[config.mk]
export PLATFORM = ihp-sg13g2
export DESIGN_NAME = mul32_seq_ctrl
export DESIGN_NICKNAME = d
export VERILOG_FILES = /design/src/rtl/mul_seq_pkg.sv /design/src/rtl/mul32x8_pp.sv /design/src/rtl/mul32_seq_ctrl.sv
export SDC_FILE = /design/constraint.sdc
export NUM_CORES = 1
export LEC_CHECK = 0
export ABC_AREA = 1
export BUFFER_PORTS_ARGS = -buffer_cell sg13g2_buf_4
export CAP_MARGIN = 20
export CORE_ASPECT_RATIO = 1.4
export CORE_MARGIN = 20
export CORE_UTILIZATION = 35
export CTS_CLUSTER_SIZE = 7
export DETAILED_ROUTE_END_ITERATION = 8
export PLACE_DENSITY_LB_ADDON = 0.25
export SLEW_MARGIN = 15
export SYNTH_ARGS = -nofsm -noshare
export SYNTH_HDL_FRONTEND = slang
export SYNTH_SLANG_ARGS = --single-unit
export TNS_END_PERCENT = 100
[constraint.sdc]
create_clock -name clk -period 5.2 [get_ports clk]
set_input_delay 0.52 -clock clk [delete_from_list [all_inputs] [get_ports clk]]
set_output_delay 0.52 -clock clk [all_outputs]
set_load 0.03 [all_outputs]
[src/rtl/mul_seq_pkg.sv]
// Shared types and constants for the sequential 32x32 multiplier controller.
package mul_seq_pkg;

    localparam int MUL_A_W    = 32;
    localparam int MUL_B_W    = 32;
    localparam int SLICE_W    = 8;
    localparam int NUM_SLICES = MUL_B_W / SLICE_W;
    localparam int PROD_W     = MUL_A_W + MUL_B_W;
    localparam int CNT_W      = $clog2(NUM_SLICES);

    typedef enum logic [1:0] {
        IDLE = 2'd0,
        RUN  = 2'd1,
        DONE = 2'd2
    } mul_state_e;

endpackage

[src/rtl/mul32x8_pp.sv]
// Combinational A_W x SLICE_W unsigned partial-product array.
module mul32x8_pp #(
    parameter int A_W     = 32,
    parameter int SLICE_W = 8
) (
    input  logic [A_W-1:0]         a,
    input  logic [SLICE_W-1:0]     b,
    output logic [A_W+SLICE_W-1:0] p
);

    localparam int P_W = A_W + SLICE_W;

    assign p = P_W'(a) * P_W'(b);

endmodule

[src/rtl/mul32_seq_ctrl.sv]
// Sequencer building a 32x32 unsigned product from four 32x8 partial products.
// Optional MUL32_SEQ_EARLY_TERM_EN: finish as soon as the remaining B slices are zero.
module mul32_seq_ctrl
    import mul_seq_pkg::*;
#(
    parameter int A_W = MUL_A_W,
    parameter int B_W = MUL_B_W
) (
    input  logic               clk,
    input  logic               rst_n,
    input  logic               in_valid,
    output logic               in_ready,
    input  logic [A_W-1:0]     in_a,
    input  logic [B_W-1:0]     in_b,
    output logic               out_valid,
    input  logic               out_ready,
    output logic [A_W+B_W-1:0] out_p,
    output logic               busy
);

    localparam int NSL = B_W / SLICE_W;
    localparam int PW  = A_W + B_W;
    localparam int CW  = (NSL > 1) ? $clog2(NSL) : 1;

    mul_state_e          state_q, state_d;
    logic [CW-1:0]       cnt_q, cnt_d;
    logic [A_W-1:0]      a_q, a_d;
    logic [B_W-1:0]      b_q, b_d;
    logic [PW-1:0]       acc_q, acc_d;
    logic [PW-1:0]       out_p_q, out_p_d;
    logic                out_valid_q, out_valid_d;
    logic                busy_q, busy_d;

    logic [SLICE_W-1:0]     b_slice;
    logic [A_W+SLICE_W-1:0] pp;
    logic [PW-1:0]          acc_sum;
    logic                   last_slice;

    // Partial-product array sees only captured operands, never the live inputs.
    assign b_slice = b_q[int'(cnt_q)*SLICE_W +: SLICE_W];

    mul32x8_pp #(
        .A_W     (A_W),
        .SLICE_W (SLICE_W)
    ) u_pp (
        .a (a_q),
        .b (b_slice),
        .p (pp)
    );

    assign acc_sum = acc_q + (PW'(pp) << (SLICE_W * int'(cnt_q)));

`ifdef MUL32_SEQ_EARLY_TERM_EN
    assign last_slice = (cnt_q == CW'(NSL - 1)) ||
                        ((b_q >> (SLICE_W * (int'(cnt_q) + 1))) == '0);
`else
    assign last_slice = (cnt_q == CW'(NSL - 1));
`endif

    always_comb begin
        state_d     = state_q;
        cnt_d       = cnt_q;
        a_d         = a_q;
        b_d         = b_q;
        acc_d       = acc_q;
        out_p_d     = out_p_q;
        out_valid_d = out_valid_q;
        busy_d      = busy_q;
        case (state_q)
            IDLE: begin
                if (in_valid) begin
                    a_d     = in_a;
                    b_d     = in_b;
                    acc_d   = '0;
                    cnt_d   = '0;
                    busy_d  = 1'b1;
                    state_d = RUN;
                end
            end
            RUN: begin
                acc_d = acc_sum;
                cnt_d = cnt_q + CW'(1);
                if (last_slice) begin
                    out_p_d     = acc_sum;
                    out_valid_d = 1'b1;
                    state_d     = DONE;
                end
            end
            DONE: begin
                if (out_ready) begin
                    out_valid_d = 1'b0;
                    busy_d      = 1'b0;
                    state_d     = IDLE;
                end
            end
            default: begin
                out_valid_d = 1'b0;
                busy_d      = 1'b0;
                state_d     = IDLE;
            end
        endcase
    end

    always_ff @(posedge clk or negedge rst_n) begin
        if (!rst_n) begin
            state_q     <= IDLE;
            cnt_q       <= '0;
            a_q         <= '0;
            b_q         <= '0;
            acc_q       <= '0;
            out_p_q     <= '0;
            out_valid_q <= 1'b0;
            busy_q      <= 1'b0;
        end else begin
            state_q     <= state_d;
            cnt_q       <= cnt_d;
            a_q         <= a_d;
            b_q         <= b_d;
            acc_q       <= acc_d;
            out_p_q     <= out_p_d;
            out_valid_q <= out_valid_d;
            busy_q      <= busy_d;
        end
    end

    assign in_ready  = (state_q == IDLE);
    assign out_valid = out_valid_q;
    assign out_p     = out_p_q;
    assign busy      = busy_q;

endmodule

Word level (Yosys, flattened, before mapping)

Cells that the tools add are included.

Output and inout port bits: 67
Word-level logic and storage cells: 42
Input bits: 68
Register bits after elaboration: 198

Shifts and indexed selects: 2
Reductions and logical operators: 8
Bitwise logic cells: 2
$mul: 1
$add $sub $neg: 2
Multiplexer cells: 13
Equal/unequal tests: 6

Operators by type and width:

| kind                                          | count |
|---|---|
| case mux 64 bit (2 select lines)              | 1 |
| adder 64 bit                                  | 1 |
| two-way mux 64 bit                            | 1 |
| << shifter 40 x 5 -> 64 bit                   | 1 |
| multiplier 32 x 8 -> 40 bit                   | 1 |
| indexed part select 32 x 6 -> 8 bit           | 1 |
| AND reduction 3 bit                           | 3 |
| two-way mux 2 bit                             | 4 |
| != test 2 bit, second input constant          | 3 |
| case mux 1 bit (3 select lines)               | 2 |
| case mux 2 bit (3 select lines)               | 1 |
| AND reduction 2 bit                           | 3 |
| == test 2 bit, second input constant          | 2 |
| case mux 2 bit (2 select lines)               | 1 |
| two-way mux 1 bit                             | 3 |
| adder 2 x 1 -> 2 bit, second input constant   | 1 |
| == test 2 x 1 -> 1 bit, second input constant | 1 |
| logical NOT 2 bit                             | 1 |
| NOT 1 bit                                     | 2 |
| nonzero test 2 bit                            | 1 |

Depth between registers and ports, before layout

Gate-level depths: netlist of run 1.

Word-level depth: 5
Mapped depth: 85

Hierarchy

Synthesis of run 1 repeated with hierarchy kept, for this count alone.

Cell total of the unflattened synthesis: 3047
Area, all modules: 36700.7 µm²

By module, submodules not included:

| module         | seq. area each (µm²) | instances | cells each | area an instance (µm²) |
|---|---|---|---|---|
| mul32_seq_ctrl | 9699.8               | 1         | 1424       | 20734.2 |
| mul32x8_pp     | 0.0                  | 1         | 1623       | 15966.5 |

Least setup slack after synthesis of run 1

Ideal clock, no wire load.

Kind: register to register
From: register cnt_q[1]
To: register out_p_q[59] (netlist: out_p[59])
Buffers on the path: 6
Clock period less this slack: 5.034 ns
Data arrival time: 4.906 ns
Cell stages (with the launch flop): 75
Setup slack: 0.166 ns
Setup time: 0.128 ns
Required time: 5.072 ns
Cell sequence: dfrbpq_1 -> buf_16 -> buf_16 -> buf_16 -> nand3_1 -> nand2_1 -> nor2_1 -> buf_4 -> nor2_2 -> nand3_1 -> nand3_1 -> nand3_1 -> buf_4 -> nand3_1 -> buf_4 -> nand3_1 -> nand2_2 -> nor2_2 -> [... 39 more ...] -> nand2_2 -> nand2_2 -> nand2_2 -> nand2_2 -> nand2_1 -> nand2_2 -> nand2_2 -> nand2_2 -> nand2_2 -> nand3_1 -> nand2_2 -> nand2_1 -> nand2_2 -> nand2_2 -> nand2_2 -> xnor2_1 -> nand2_2 -> o21ai_1

Longest elaborated chain between the ends: 4
Elaborated cells on any way between the ends: 6

Ends and longest elaborated chain:

| what                                | RTL line              | text |
|---|---|---|
| from (decl)                         | mul32_seq_ctrl.sv:26  | `logic [CW-1:0] cnt_q, cnt_d;` |
| from (signal assigned)              | mul32_seq_ctrl.sv:116 | `cnt_q <= cnt_d;` |
| indexed part select 32 x 6 -> 8 bit | mul32_seq_ctrl.sv:40  | `assign b_slice = b_q[int'(cnt_q)*SLICE_W +: SLICE_W];` |
| multiplier 32 x 8 -> 40 bit         | mul32x8_pp.sv:13      | `assign p = P_W'(a) * P_W'(b);` |
| << shifter 40 x 5 -> 64 bit         | mul32_seq_ctrl.sv:51  | `assign acc_sum = acc_q + (PW'(pp) << (SLICE_W * int'(cnt_q)));` |
| adder 64 bit                        | mul32_seq_ctrl.sv:51  |  |
| to (signal assigned)                | mul32_seq_ctrl.sv:120 | `out_p_q <= out_p_d;` |
| to (decl)                           | mul32_seq_ctrl.sv:30  | `logic [PW-1:0] out_p_q, out_p_d;` |

Parallel ways exist; a longest one is shown, timed or not.
A chain may end at the register's enable or synchronous reset.

Final worst setup path of run 1

From: register cnt_q[0]
To: register acc_q[12]

Longest elaborated chain between the ends: 5

Ends and longest elaborated chain:

| what                                | RTL line              | text |
|---|---|---|
| indexed part select 32 x 6 -> 8 bit | mul32_seq_ctrl.sv:40  |  |
| multiplier 32 x 8 -> 40 bit         | mul32x8_pp.sv:13      |  |
| << shifter 40 x 5 -> 64 bit *       | mul32_seq_ctrl.sv:51  |  |
| adder 64 bit *                      | mul32_seq_ctrl.sv:51  |  |
| case mux 64 bit (2 select lines) *  | mul32_seq_ctrl.sv:69  | `case (state_q)` |
| to (signal assigned)                | mul32_seq_ctrl.sv:110 | `acc_q <= '0;` |
| to (signal assigned)                | mul32_seq_ctrl.sv:119 | `acc_q <= acc_d;` |
| to (decl)                           | mul32_seq_ctrl.sv:29  | `logic [PW-1:0] acc_q, acc_d;` |

Every way passes the cells marked *; elsewhere a longest branch is shown, timed or not.

==> results of run 1 <==
==> synth_stat cells (2+ instances only) <==
master	count
nand2b_1	50
mux2_1	18
xnor2_1	115
o21ai_1	211
buf_8	23
inv_1	324
a21oi_2	9
nor2b_2	4
nand4_1	4
nor3_1	7
buf_2	8
dfrbpq_1	198
nand2_2	159
nand3_1	239
xor2_1	289
inv_2	7
buf_1	54
or2_2	4
a22oi_1	9
nor2_1	419
a21o_1	92
a221oi_1	2
a21oi_1	156
buf_4	9
nor2_2	29
nand2b_2	9
and3_1	4
nand3b_1	9
or2_1	12
nand2_1	587
and2_1	101
inv_4	4
nor2b_1	45
buf_16	17
==> per-stage QoR <==
step	hold WS, ps	cells	instance area, um^2	TNS (ps)
detailed placement	281	4311	46300	-18320
global route	259	4620	51100	-44700
floorplan	266	3231	38400	0
global placement	277	4311	46300	-12780
finish	284	4620	51100	-15460
CTS	289	4475	49600	-10560
==> layout make-up <==
cell class,instances,area share
multi-input cells,2584,0.494
repair buffers,1446,0.235
flip-flops and latches,198,0.190
clock buffers,49,0.0435
inverters,337,0.0375
clock inverters,6,0.000639
==> cells by family (layout without fill, tap and decap cells) <==
| family | after synthesis | count (layout) | synth area share |
|---|---|---|---|
| AOI/OAI and AO/OA | 479 | 479 | 0.124 |
| buffers and inverters | 449 | 1838 | 0.0999 |
| xor gates and xnor gates | 404 | 404 | 0.153 |
| DFF | 198 | 198 | 0.253 |
| muxes | 18 | 18 | 0.00851 |
| and+or+nand+nor | 1683 | 1683 | 0.362 |
==> per-layer routing <==
metal	track usage	share of wire	routed length [um]	vias to the layer above
Metal1	-	-	-	13071
Metal2	0.218	0.54	49700	10297
Metal3	0.133	0.42	38500	518
Metal4	0.000589	0.048	4450	2
Metal5	0	0	0	-
==> path summary, 6_finish.rpt <==
kind | from | end | cells past startpoint
min in group asynchronous | rst_n | acc_q[37] | 1
max in group asynchronous | rst_n | b_q[20] | 5
worst min-delay path | a_q[25] | a_q[25] | 2
worst max register to register | cnt_q[0] | acc_q[12] | 70
worst min register to register | a_q[25] | a_q[25] | 2
worst max-delay path | cnt_q[0] | acc_q[12] | 70
==> repair_timing <==
item,4_1_cts,5_1_grt
setup buffers,111,176
pin swaps,87,129
cloned,0,0
hold buffers,0,0
setup endpoints to repair,55,68
gates resized for setup,59,102
==> state kept, by name (all words and copies together), names as in the netlist <==
signal     flops
busy           1
state_q        2
b_q           32
out_valid      1
acc_q         64
cnt_q          2
a_q           32
out_p         64
==> worst register-to-register path: cells and delay by family (launching register included) <==
| kind | cells | stage delay (ps) |
|---|---|---|
| AOI/OAI and AO/OA | 2 | 230 |
| buffers and inverters | 42 | 3140 |
| DFF | 1 | 210 |
| and+or+nand+nor | 25 | 1980 |
| xor gates and xnor gates | 1 | 180 |
==> metrics, run 1 <==
Max Freq 172 MHz; die width 320 um; Crit-path slowest cell dfrbpq_2; Clock Sinks 198; Netlist cell types 38; status complete, but fails checks; Synth area leader dfrbpq_1; reg-to-reg slack, setup -620 ps; fill count 6835; syn_area_per_cell 11.9 um^2; clk root buf buf_16; first-pass iteration count of the detailed router 7; Core ar. 0.108 mm^2; Yosys reg bits 198; final setup vio count 54; Via Count 23888; critical path arrival 5970 ps; starting density of the core 0.356; cell family with the largest share of critical-path delay buffers and inverters; CP peak stage delay 210 ps; Mapped Area 0.0384 mm^2; critical path's most frequent cell buf_1; Longest Clk Path Bufs 3; commonest non-fill, non-tap cells in the layout buf_1 (1221), nand2_1 (526), nor2_1 (394), inv_1 (325), xor2_1 (289); Area Growth Syn to Fin 33.2%; Mapped Nets 3299; Final nets 4684; sequential share of the synthesized area 0.253; violated checks max-fanout violations, negative setup slack; Synth top area share 0.253; critical path endpoint category flip-flop; DPL Wire Length 75500 um; setup ws final -623 ps; Syn. warnings 1; max-fanout violation count 1; ant diodes 0; Worst EP required 5350 ps; RSZ-0062 raised after global routing true; Skew-Pair Late Insertion Delay 330 ps; normalized max-slew margin 0.771; DRC marker count from the first detailed-route iteration 1193; share of cells above drive strength 1 0.132; multi-input logic area 0.0252 mm^2; Final GP Congestion 0.494; antenna-violating nets left 0; vias per inst 5.17; initial antenna violation count 2; CP Launch Type flip-flop; routed wire length 92700 um; final hold violation count 0; ys flop type dfrbpq_1; crit path time final 5820 ps; row count 102; largest net degree at the start of global routing 17; H-tree lvl count 5; Worst Path Max Fanout 8; Slew @ Worst Pin 575 ps; Mapped Cells 3231; Crit Path Class reg -> reg; post-route clock period utilization 1.12; IO Pins 135; Slew Limit Fails 0; Reg area 0.00970 mm^2; die height 432 um; Die ar. 0.138 mm^2; CTS Buf Count 49; CTS tree done; Clock Pin Slew Worst Setup and Hold Paths 30 ps; # DRC 0; grt ovf 0; All-Layer GR Usage 0.0855; vias in the first global route 22592; Tapcells 0; Max Cap Viol 0; worst min path class reg -> reg; first-pass GRT wire length 141000 um; DP Worst Slack -557 ps; post-layout util 0.475; Buf/Inv on CP 42; port buffer count 134; ranking of synthesized cells by area dfrbpq_1 (25%), nand2_1 (11%), xor2_1 (11%); clk_skew 40.9 ps; most common cell after layout, fill and taps aside buf_1; drt wl/cell 20.1 um
Power of run 1 is not shown: default switching activity piles up to over one toggle a cycle in this logic, so the estimate is an artifact.
==> inputs of run 2 (changes only) <==
--- a/config.mk
+++ b/config.mk
@@ -6,13 +6,14 @@
 export NUM_CORES = 1
 export LEC_CHECK = 0
 export ABC_AREA = 1
-export BUFFER_PORTS_ARGS = -buffer_cell sg13g2_buf_4
 export CAP_MARGIN = 20
 export CORE_ASPECT_RATIO = 1.4
 export CORE_MARGIN = 20
 export CORE_UTILIZATION = 35
 export CTS_CLUSTER_SIZE = 7
 export DETAILED_ROUTE_END_ITERATION = 8
+export DONT_BUFFER_PORTS = 1
+export MAX_ROUTING_LAYER = Metal4
 export PLACE_DENSITY_LB_ADDON = 0.25
 export SLEW_MARGIN = 15
 export SYNTH_ARGS = -nofsm -noshare
==> run 2 against run 1 <==
Effect of this change:
- via count is 4.6% lower
- wire length fell by 2.5%
- die area did not move
- critical path type unchanged
- first-iteration DRC count fell by 25%
- sequential share of layout area rose by 1.1 points
- clock skew fell by 32 ps
- worst setup slack improved by 79 ps
- register-to-register slack gained 80 ps
- critical endpoint is now out_p[38]
- hold slack improved by 2.9 ps
- count of clock-buffer cells in the layout unchanged
- design area down 5.4%
- the flow still finishes with violations (max-fanout violations, negative setup slack)
==> metrics, run 2 (synthesized netlist as in run 1, its figures left out) <==
DP Worst Slack -606 ps (-49.0 ps); Hold Buf Count CTS 0 (unchanged); Tapcells 0 (unchanged); clk root buf buf_16; vias in the first global route 22592 (unchanged); Crit-path slowest cell dfrbpq_2; critical path's most frequent cell nand2_2; die height 432 um (unchanged); design area 0.0484 mm^2 (-5.4%); port buffer count 0 (-100%); normalized max-slew margin 0.783 (+0.0125); Area Growth Syn to Fin 26.0%; CP peak stage delay 200 ps (about the same); Clock Sinks 198 (unchanged); die width 320 um (unchanged); Longest Clk Path Bufs 3 (unchanged); Non-Filler Instances 4390 (-5.0%); All-Layer GR Usage 0.119 (+0.0337); IO Pins 135 (unchanged); cell family with the largest share of critical-path delay simple AND/OR/NAND/NOR gates; CTS tree done; Slew Limit Fails 0 (unchanged); share of cells above drive strength 1 0.102 (-0.0295); Max Freq 174 MHz (+1.4%); post-route clock period utilization 1.10 (-0.0152); CTS Buf Count 49 (unchanged); fill count 7108 (+4.0%); Via Count 22784 (-4.6%); placed instance area 0.0442 mm^2 (-4.6%); starting density of the core 0.356 (unchanged); most common cell after layout, fill and taps aside buf_1; Skew-Pair Late Insertion Delay 310 ps (-20 ps); Worst Path Max Fanout 7 (-1); Final GP Congestion 0.613 (+24%); worst min path class reg -> reg; largest net degree at the start of global routing 199 (+182); final setup vio count 54 (unchanged); # DRC 0 (unchanged); Core ar. 0.108 mm^2 (unchanged); Buf/Inv on CP 16 (-62%); Crit Path Class reg -> reg; first-pass GRT wire length 142000 um (+0.50%); post-layout util 0.449 (-0.0256); antenna-violating nets left 0 (unchanged); grt ovf 0 (unchanged); max-fanout violation count 1 (unchanged); CP Launch Type flip-flop; H-tree lvl count 5 (unchanged); vias per inst 5.19 (+0.38%); critical path arrival 5930 ps (-40 ps); RSZ-0062 raised after global routing true; routed wire length 90400 um (-2.5%); cell total after placement 4151 (-3.7%); initial antenna violation count 0 (-2); violated checks max-fanout violations, negative setup slack; commonest non-fill, non-tap cells in the layout buf_1 (1138), nand2_1 (532), nor2_1 (402), inv_1 (329), xor2_1 (289); Slew @ Worst Pin 544 ps (-31.3 ps); status complete, but fails checks; Worst EP required 5390 ps (+40 ps); clk_skew 9.21 ps (-31.7 ps); Final nets 4453 (-4.9%); Die ar. 0.138 mm^2 (unchanged); first-pass iteration count of the detailed router 5 (-2); DPL Wire Length 72500 um (-3.9%); Clock Pin Slew Worst Setup and Hold Paths 20 ps (about the same); row count 102 (unchanged); final hold violation count 0 (unchanged); Max Cap Viol 0 (unchanged); crit path time final 5740 ps (-79.2 ps); DRC marker count from the first detailed-route iteration 896 (-25%); critical path endpoint category flip-flop; setup ws final -544 ps (+79.2 ps); drt wl/cell 20.6 um (+2.6%)
==> run 2: changes by cell type in the layout (fill, tap and decap cells not counted), sizes merged <==
cell       delta
antennanp     +1
buf         -231
==> run 2: tightest hold or removal path, stage by stage, from the launching register on <==
cell and delay, ps:
dfrbpq_1 170, nand2_1 40, o21ai_1 40
==> run 2: metrics by stage <==
step	hold WS [ps]	setup TNS, ps
3_3_place_gp	280	-19140
2_1_floorplan	266	0
3_5_place_dp	284	-21130
6_report	287	-18250
5_1_grt	271	-50190
4_1_cts	281	-13250
==> run 2: worst paths after layout <==
| path | from | to | slack (ps) | cells after the start |
|---|---|---|---|---|
| hold / removal | acc_q[33] | acc_q[33] | 290 | 2 |
| min in group asynchronous | rst_n | out_p[49] | 360 | 0 |
| max in group asynchronous | rst_n | a_q[0] | 4670 | 0 |
| setup / recovery | cnt_q[0] | out_p[38] | -540 | 66 |
| setup reg to reg | cnt_q[0] | out_p[38] | -540 | 66 |
| hold reg to reg | acc_q[33] | acc_q[33] | 290 | 2 |
==> run 2: layout make-up <==
class / instances / area, um^2 / area share
timing repair buffer: 1215 / 9270 / 0.192
clock inverter: 6 / 32.7 / 0.000675
sequential: 198 / 9700 / 0.201
antenna: 1 / 5.44 / 0.000113
multi-input combinational: 2584 / 25200 / 0.521
clock buffer: 49 / 2220 / 0.0459
inverter: 337 / 1910 / 0.0395
==> run 2: what timing repair did <==
| item | 4_1_cts | 5_1_grt |
|---|---|---|
| gates resized for setup | 60 | 77 |
| setup endpoints to repair | 58 | 80 |
| setup buffers | 194 | 65 |
| pin swaps | 62 | 97 |
| hold endpoints to repair | 0 | 0 |
| gates cloned | 0 | 0 |
==> run 2: layer usage <==
metal	global-route usage	vias to the layer above	routed length, um
Metal1	-	12607	-
Metal5	-	-	0
Metal3	0.133	417	38000
Metal4	0.00456	0	3680
Metal2	0.216	9760	48700
Power of run 2 is left out for the same reason.
==> inputs of run 3 (changes only) <==
--- a/config.mk
+++ b/config.mk
@@ -6,7 +6,7 @@
 export NUM_CORES = 1
 export LEC_CHECK = 0
 export ABC_AREA = 1
-export CAP_MARGIN = 20
+export CAP_MARGIN = 40
 export CORE_ASPECT_RATIO = 1.4
 export CORE_MARGIN = 20
 export CORE_UTILIZATION = 35
@@ -15,6 +15,8 @@
 export DONT_BUFFER_PORTS = 1
 export MAX_ROUTING_LAYER = Metal4
 export PLACE_DENSITY_LB_ADDON = 0.25
+export RECOVER_POWER = 50
+export SKIP_CTS_REPAIR_TIMING = 1
 export SLEW_MARGIN = 15
 export SYNTH_ARGS = -nofsm -noshare
 export SYNTH_HDL_FRONTEND = slang
==> run 3 against run 2 <==
Effect of this change:
- the flow still finishes with violations (max-fanout violations, negative setup slack)
- via count decreased by 2.5%
- count of clock-buffer cells in the layout unchanged
- cell count decreased by 2.6%
- utilization decreased by 0.89 points
- non-clock buffer count decreased by 115
- critical path depth decreased by 2
- design area decreased by 2.0%
- fmax increased by 1.9%
- hold slack got worse by 1.0 ps
==> metrics, run 3 (synthesized netlist as in run 1, its figures left out) <==
max-fanout violation count 1 (unchanged); die height 432 um (unchanged); first-pass GRT wire length 137000 um (-3.7%); CTS tree done; largest net degree at the start of global routing 199 (unchanged); Final GP Congestion 0.613 (unchanged); row count 102 (unchanged); Hold Path Origin acc_q[33]; placed instance area 0.0442 mm^2 (unchanged); clk root buf buf_16; crit path time final 5640 ps (-108 ps); Core ar. 0.108 mm^2 (unchanged); Max Cap Viol 0 (unchanged); Via Count 22225 (-2.5%); antenna-violating nets left 0 (unchanged); Area Growth Syn to Fin 23.5%; vias per inst 5.20 (+0.17%); CP peak stage delay 200 ps (about the same); Worst EP required 5380 ps (about the same); most common cell after layout, fill and taps aside buf_1; Slew @ Worst Pin 537 ps (-7.30 ps); final setup vio count 44 (-19%); Die ar. 0.138 mm^2 (unchanged); Crit Path Class reg -> reg; Slew Limit Fails 0 (unchanged); drt wl/cell 20.6 um (+0.19%); Clock Pin Slew Worst Setup and Hold Paths 20 ps (about the same); Crit-path slowest cell dfrbpq_2; All-Layer GR Usage 0.115 (-0.00431); Worst Path Max Fanout 7 (unchanged); Skew-Pair Late Insertion Delay 310 ps (about the same); critical path endpoint category flip-flop; setup ws final -437 ps (+108 ps); normalized max-slew margin 0.786 (+0.00291); starting density of the core 0.356 (unchanged); clk_skew 8.34 ps (-0.869 ps); CP Launch Type flip-flop; CTS Buf Count 49 (unchanged); H-tree lvl count 5 (unchanged); routed wire length 88200 um (-2.4%); FF-to-FF Start cnt_q[0]; first-pass iteration count of the detailed router 5 (unchanged); critical path arrival 5820 ps (-110 ps); Tapcells 0 (unchanged); critical path's most frequent cell nand2_2; Clock Sinks 198 (unchanged); fill count 7145 (+0.52%); port buffer count 0 (unchanged); DRC marker count from the first detailed-route iteration 885 (-1.2%); Max Freq 177 MHz (+1.9%); Longest Clk Path Bufs 3 (unchanged); Final nets 4338 (-2.6%); IO Pins 135 (unchanged); DPL Wire Length 72500 um (unchanged); post-route clock period utilization 1.08 (-0.0207); commonest non-fill, non-tap cells in the layout buf_1 (1036), nand2_1 (544), nor2_1 (407), inv_1 (329), xor2_1 (289); die width 320 um (unchanged); grt ovf 0 (unchanged); design area 0.0474 mm^2 (-2.0%); share of cells above drive strength 1 0.0969 (-0.00544); violated checks max-fanout violations, negative setup slack; status complete, but fails checks; RSZ-0062 raised after global routing true; initial antenna violation count 0 (unchanged); CP startpoint cnt_q[0]; # DRC 0 (unchanged); worst min path class reg -> reg; vias in the first global route 21786 (-3.6%); final hold violation count 0 (unchanged)
==> run 3: stage by stage <==
stage	std cells	setup WS [ps]	setup TNS (ps)	utilization	hold WS, ps
3_3_place_gp	4151	-560	-19140	0.410	280
4_1_cts	4206	-600	-21130	0.431	281
2_1_floorplan	3231	166	0	-	266
6_report	4275	-437	-10940	0.440	286
5_1_grt	4274	-1030	-44090	0.440	271
3_5_place_dp	4151	-606	-21130	0.410	284
==> run 3: critical path, delay by kind of cell (launching register included) <==
family	cells	cell delay, ps
and+or+nand+nor	39	2700
DFF	1	200
buffers and inverters	10	850
xor gates and xnor gates	4	560
AOI/OAI and AO/OA	11	1190
==> run 3: layout make-up <==
type | instances | area (um^2) | area share
flip-flops and latches | 198 | 9700 | 0.205
inverters | 337 | 1910 | 0.0403
clock inverters | 6 | 32.7 | 0.000689
repair buffers | 1100 | 8400 | 0.177
diodes | 1 | 5.44 | 0.000115
multi-input cells | 2584 | 25100 | 0.530
clock buffers | 49 | 2220 | 0.0469
==> run 3: final timing paths <==
path / slack (ps) / cells past startpoint / endpoint
max reg2reg: -440 / 64 / out_p[38]
min in group asynchronous: 360 / 0 / out_p[49]
max: -440 / 64 / out_p[38]
min reg2reg: 290 / 2 / acc_q[33]
min: 290 / 2 / acc_q[33]
max in group asynchronous: 4670 / 0 / a_q[0]
==> run 3: metal layers <==
metal,global-route usage,routed length [um]
Metal2,0.207,47800
Metal5,-,0
Metal4,0.00167,2690
Metal3,0.132,37700
Power of run 3 is left out for the same reason.
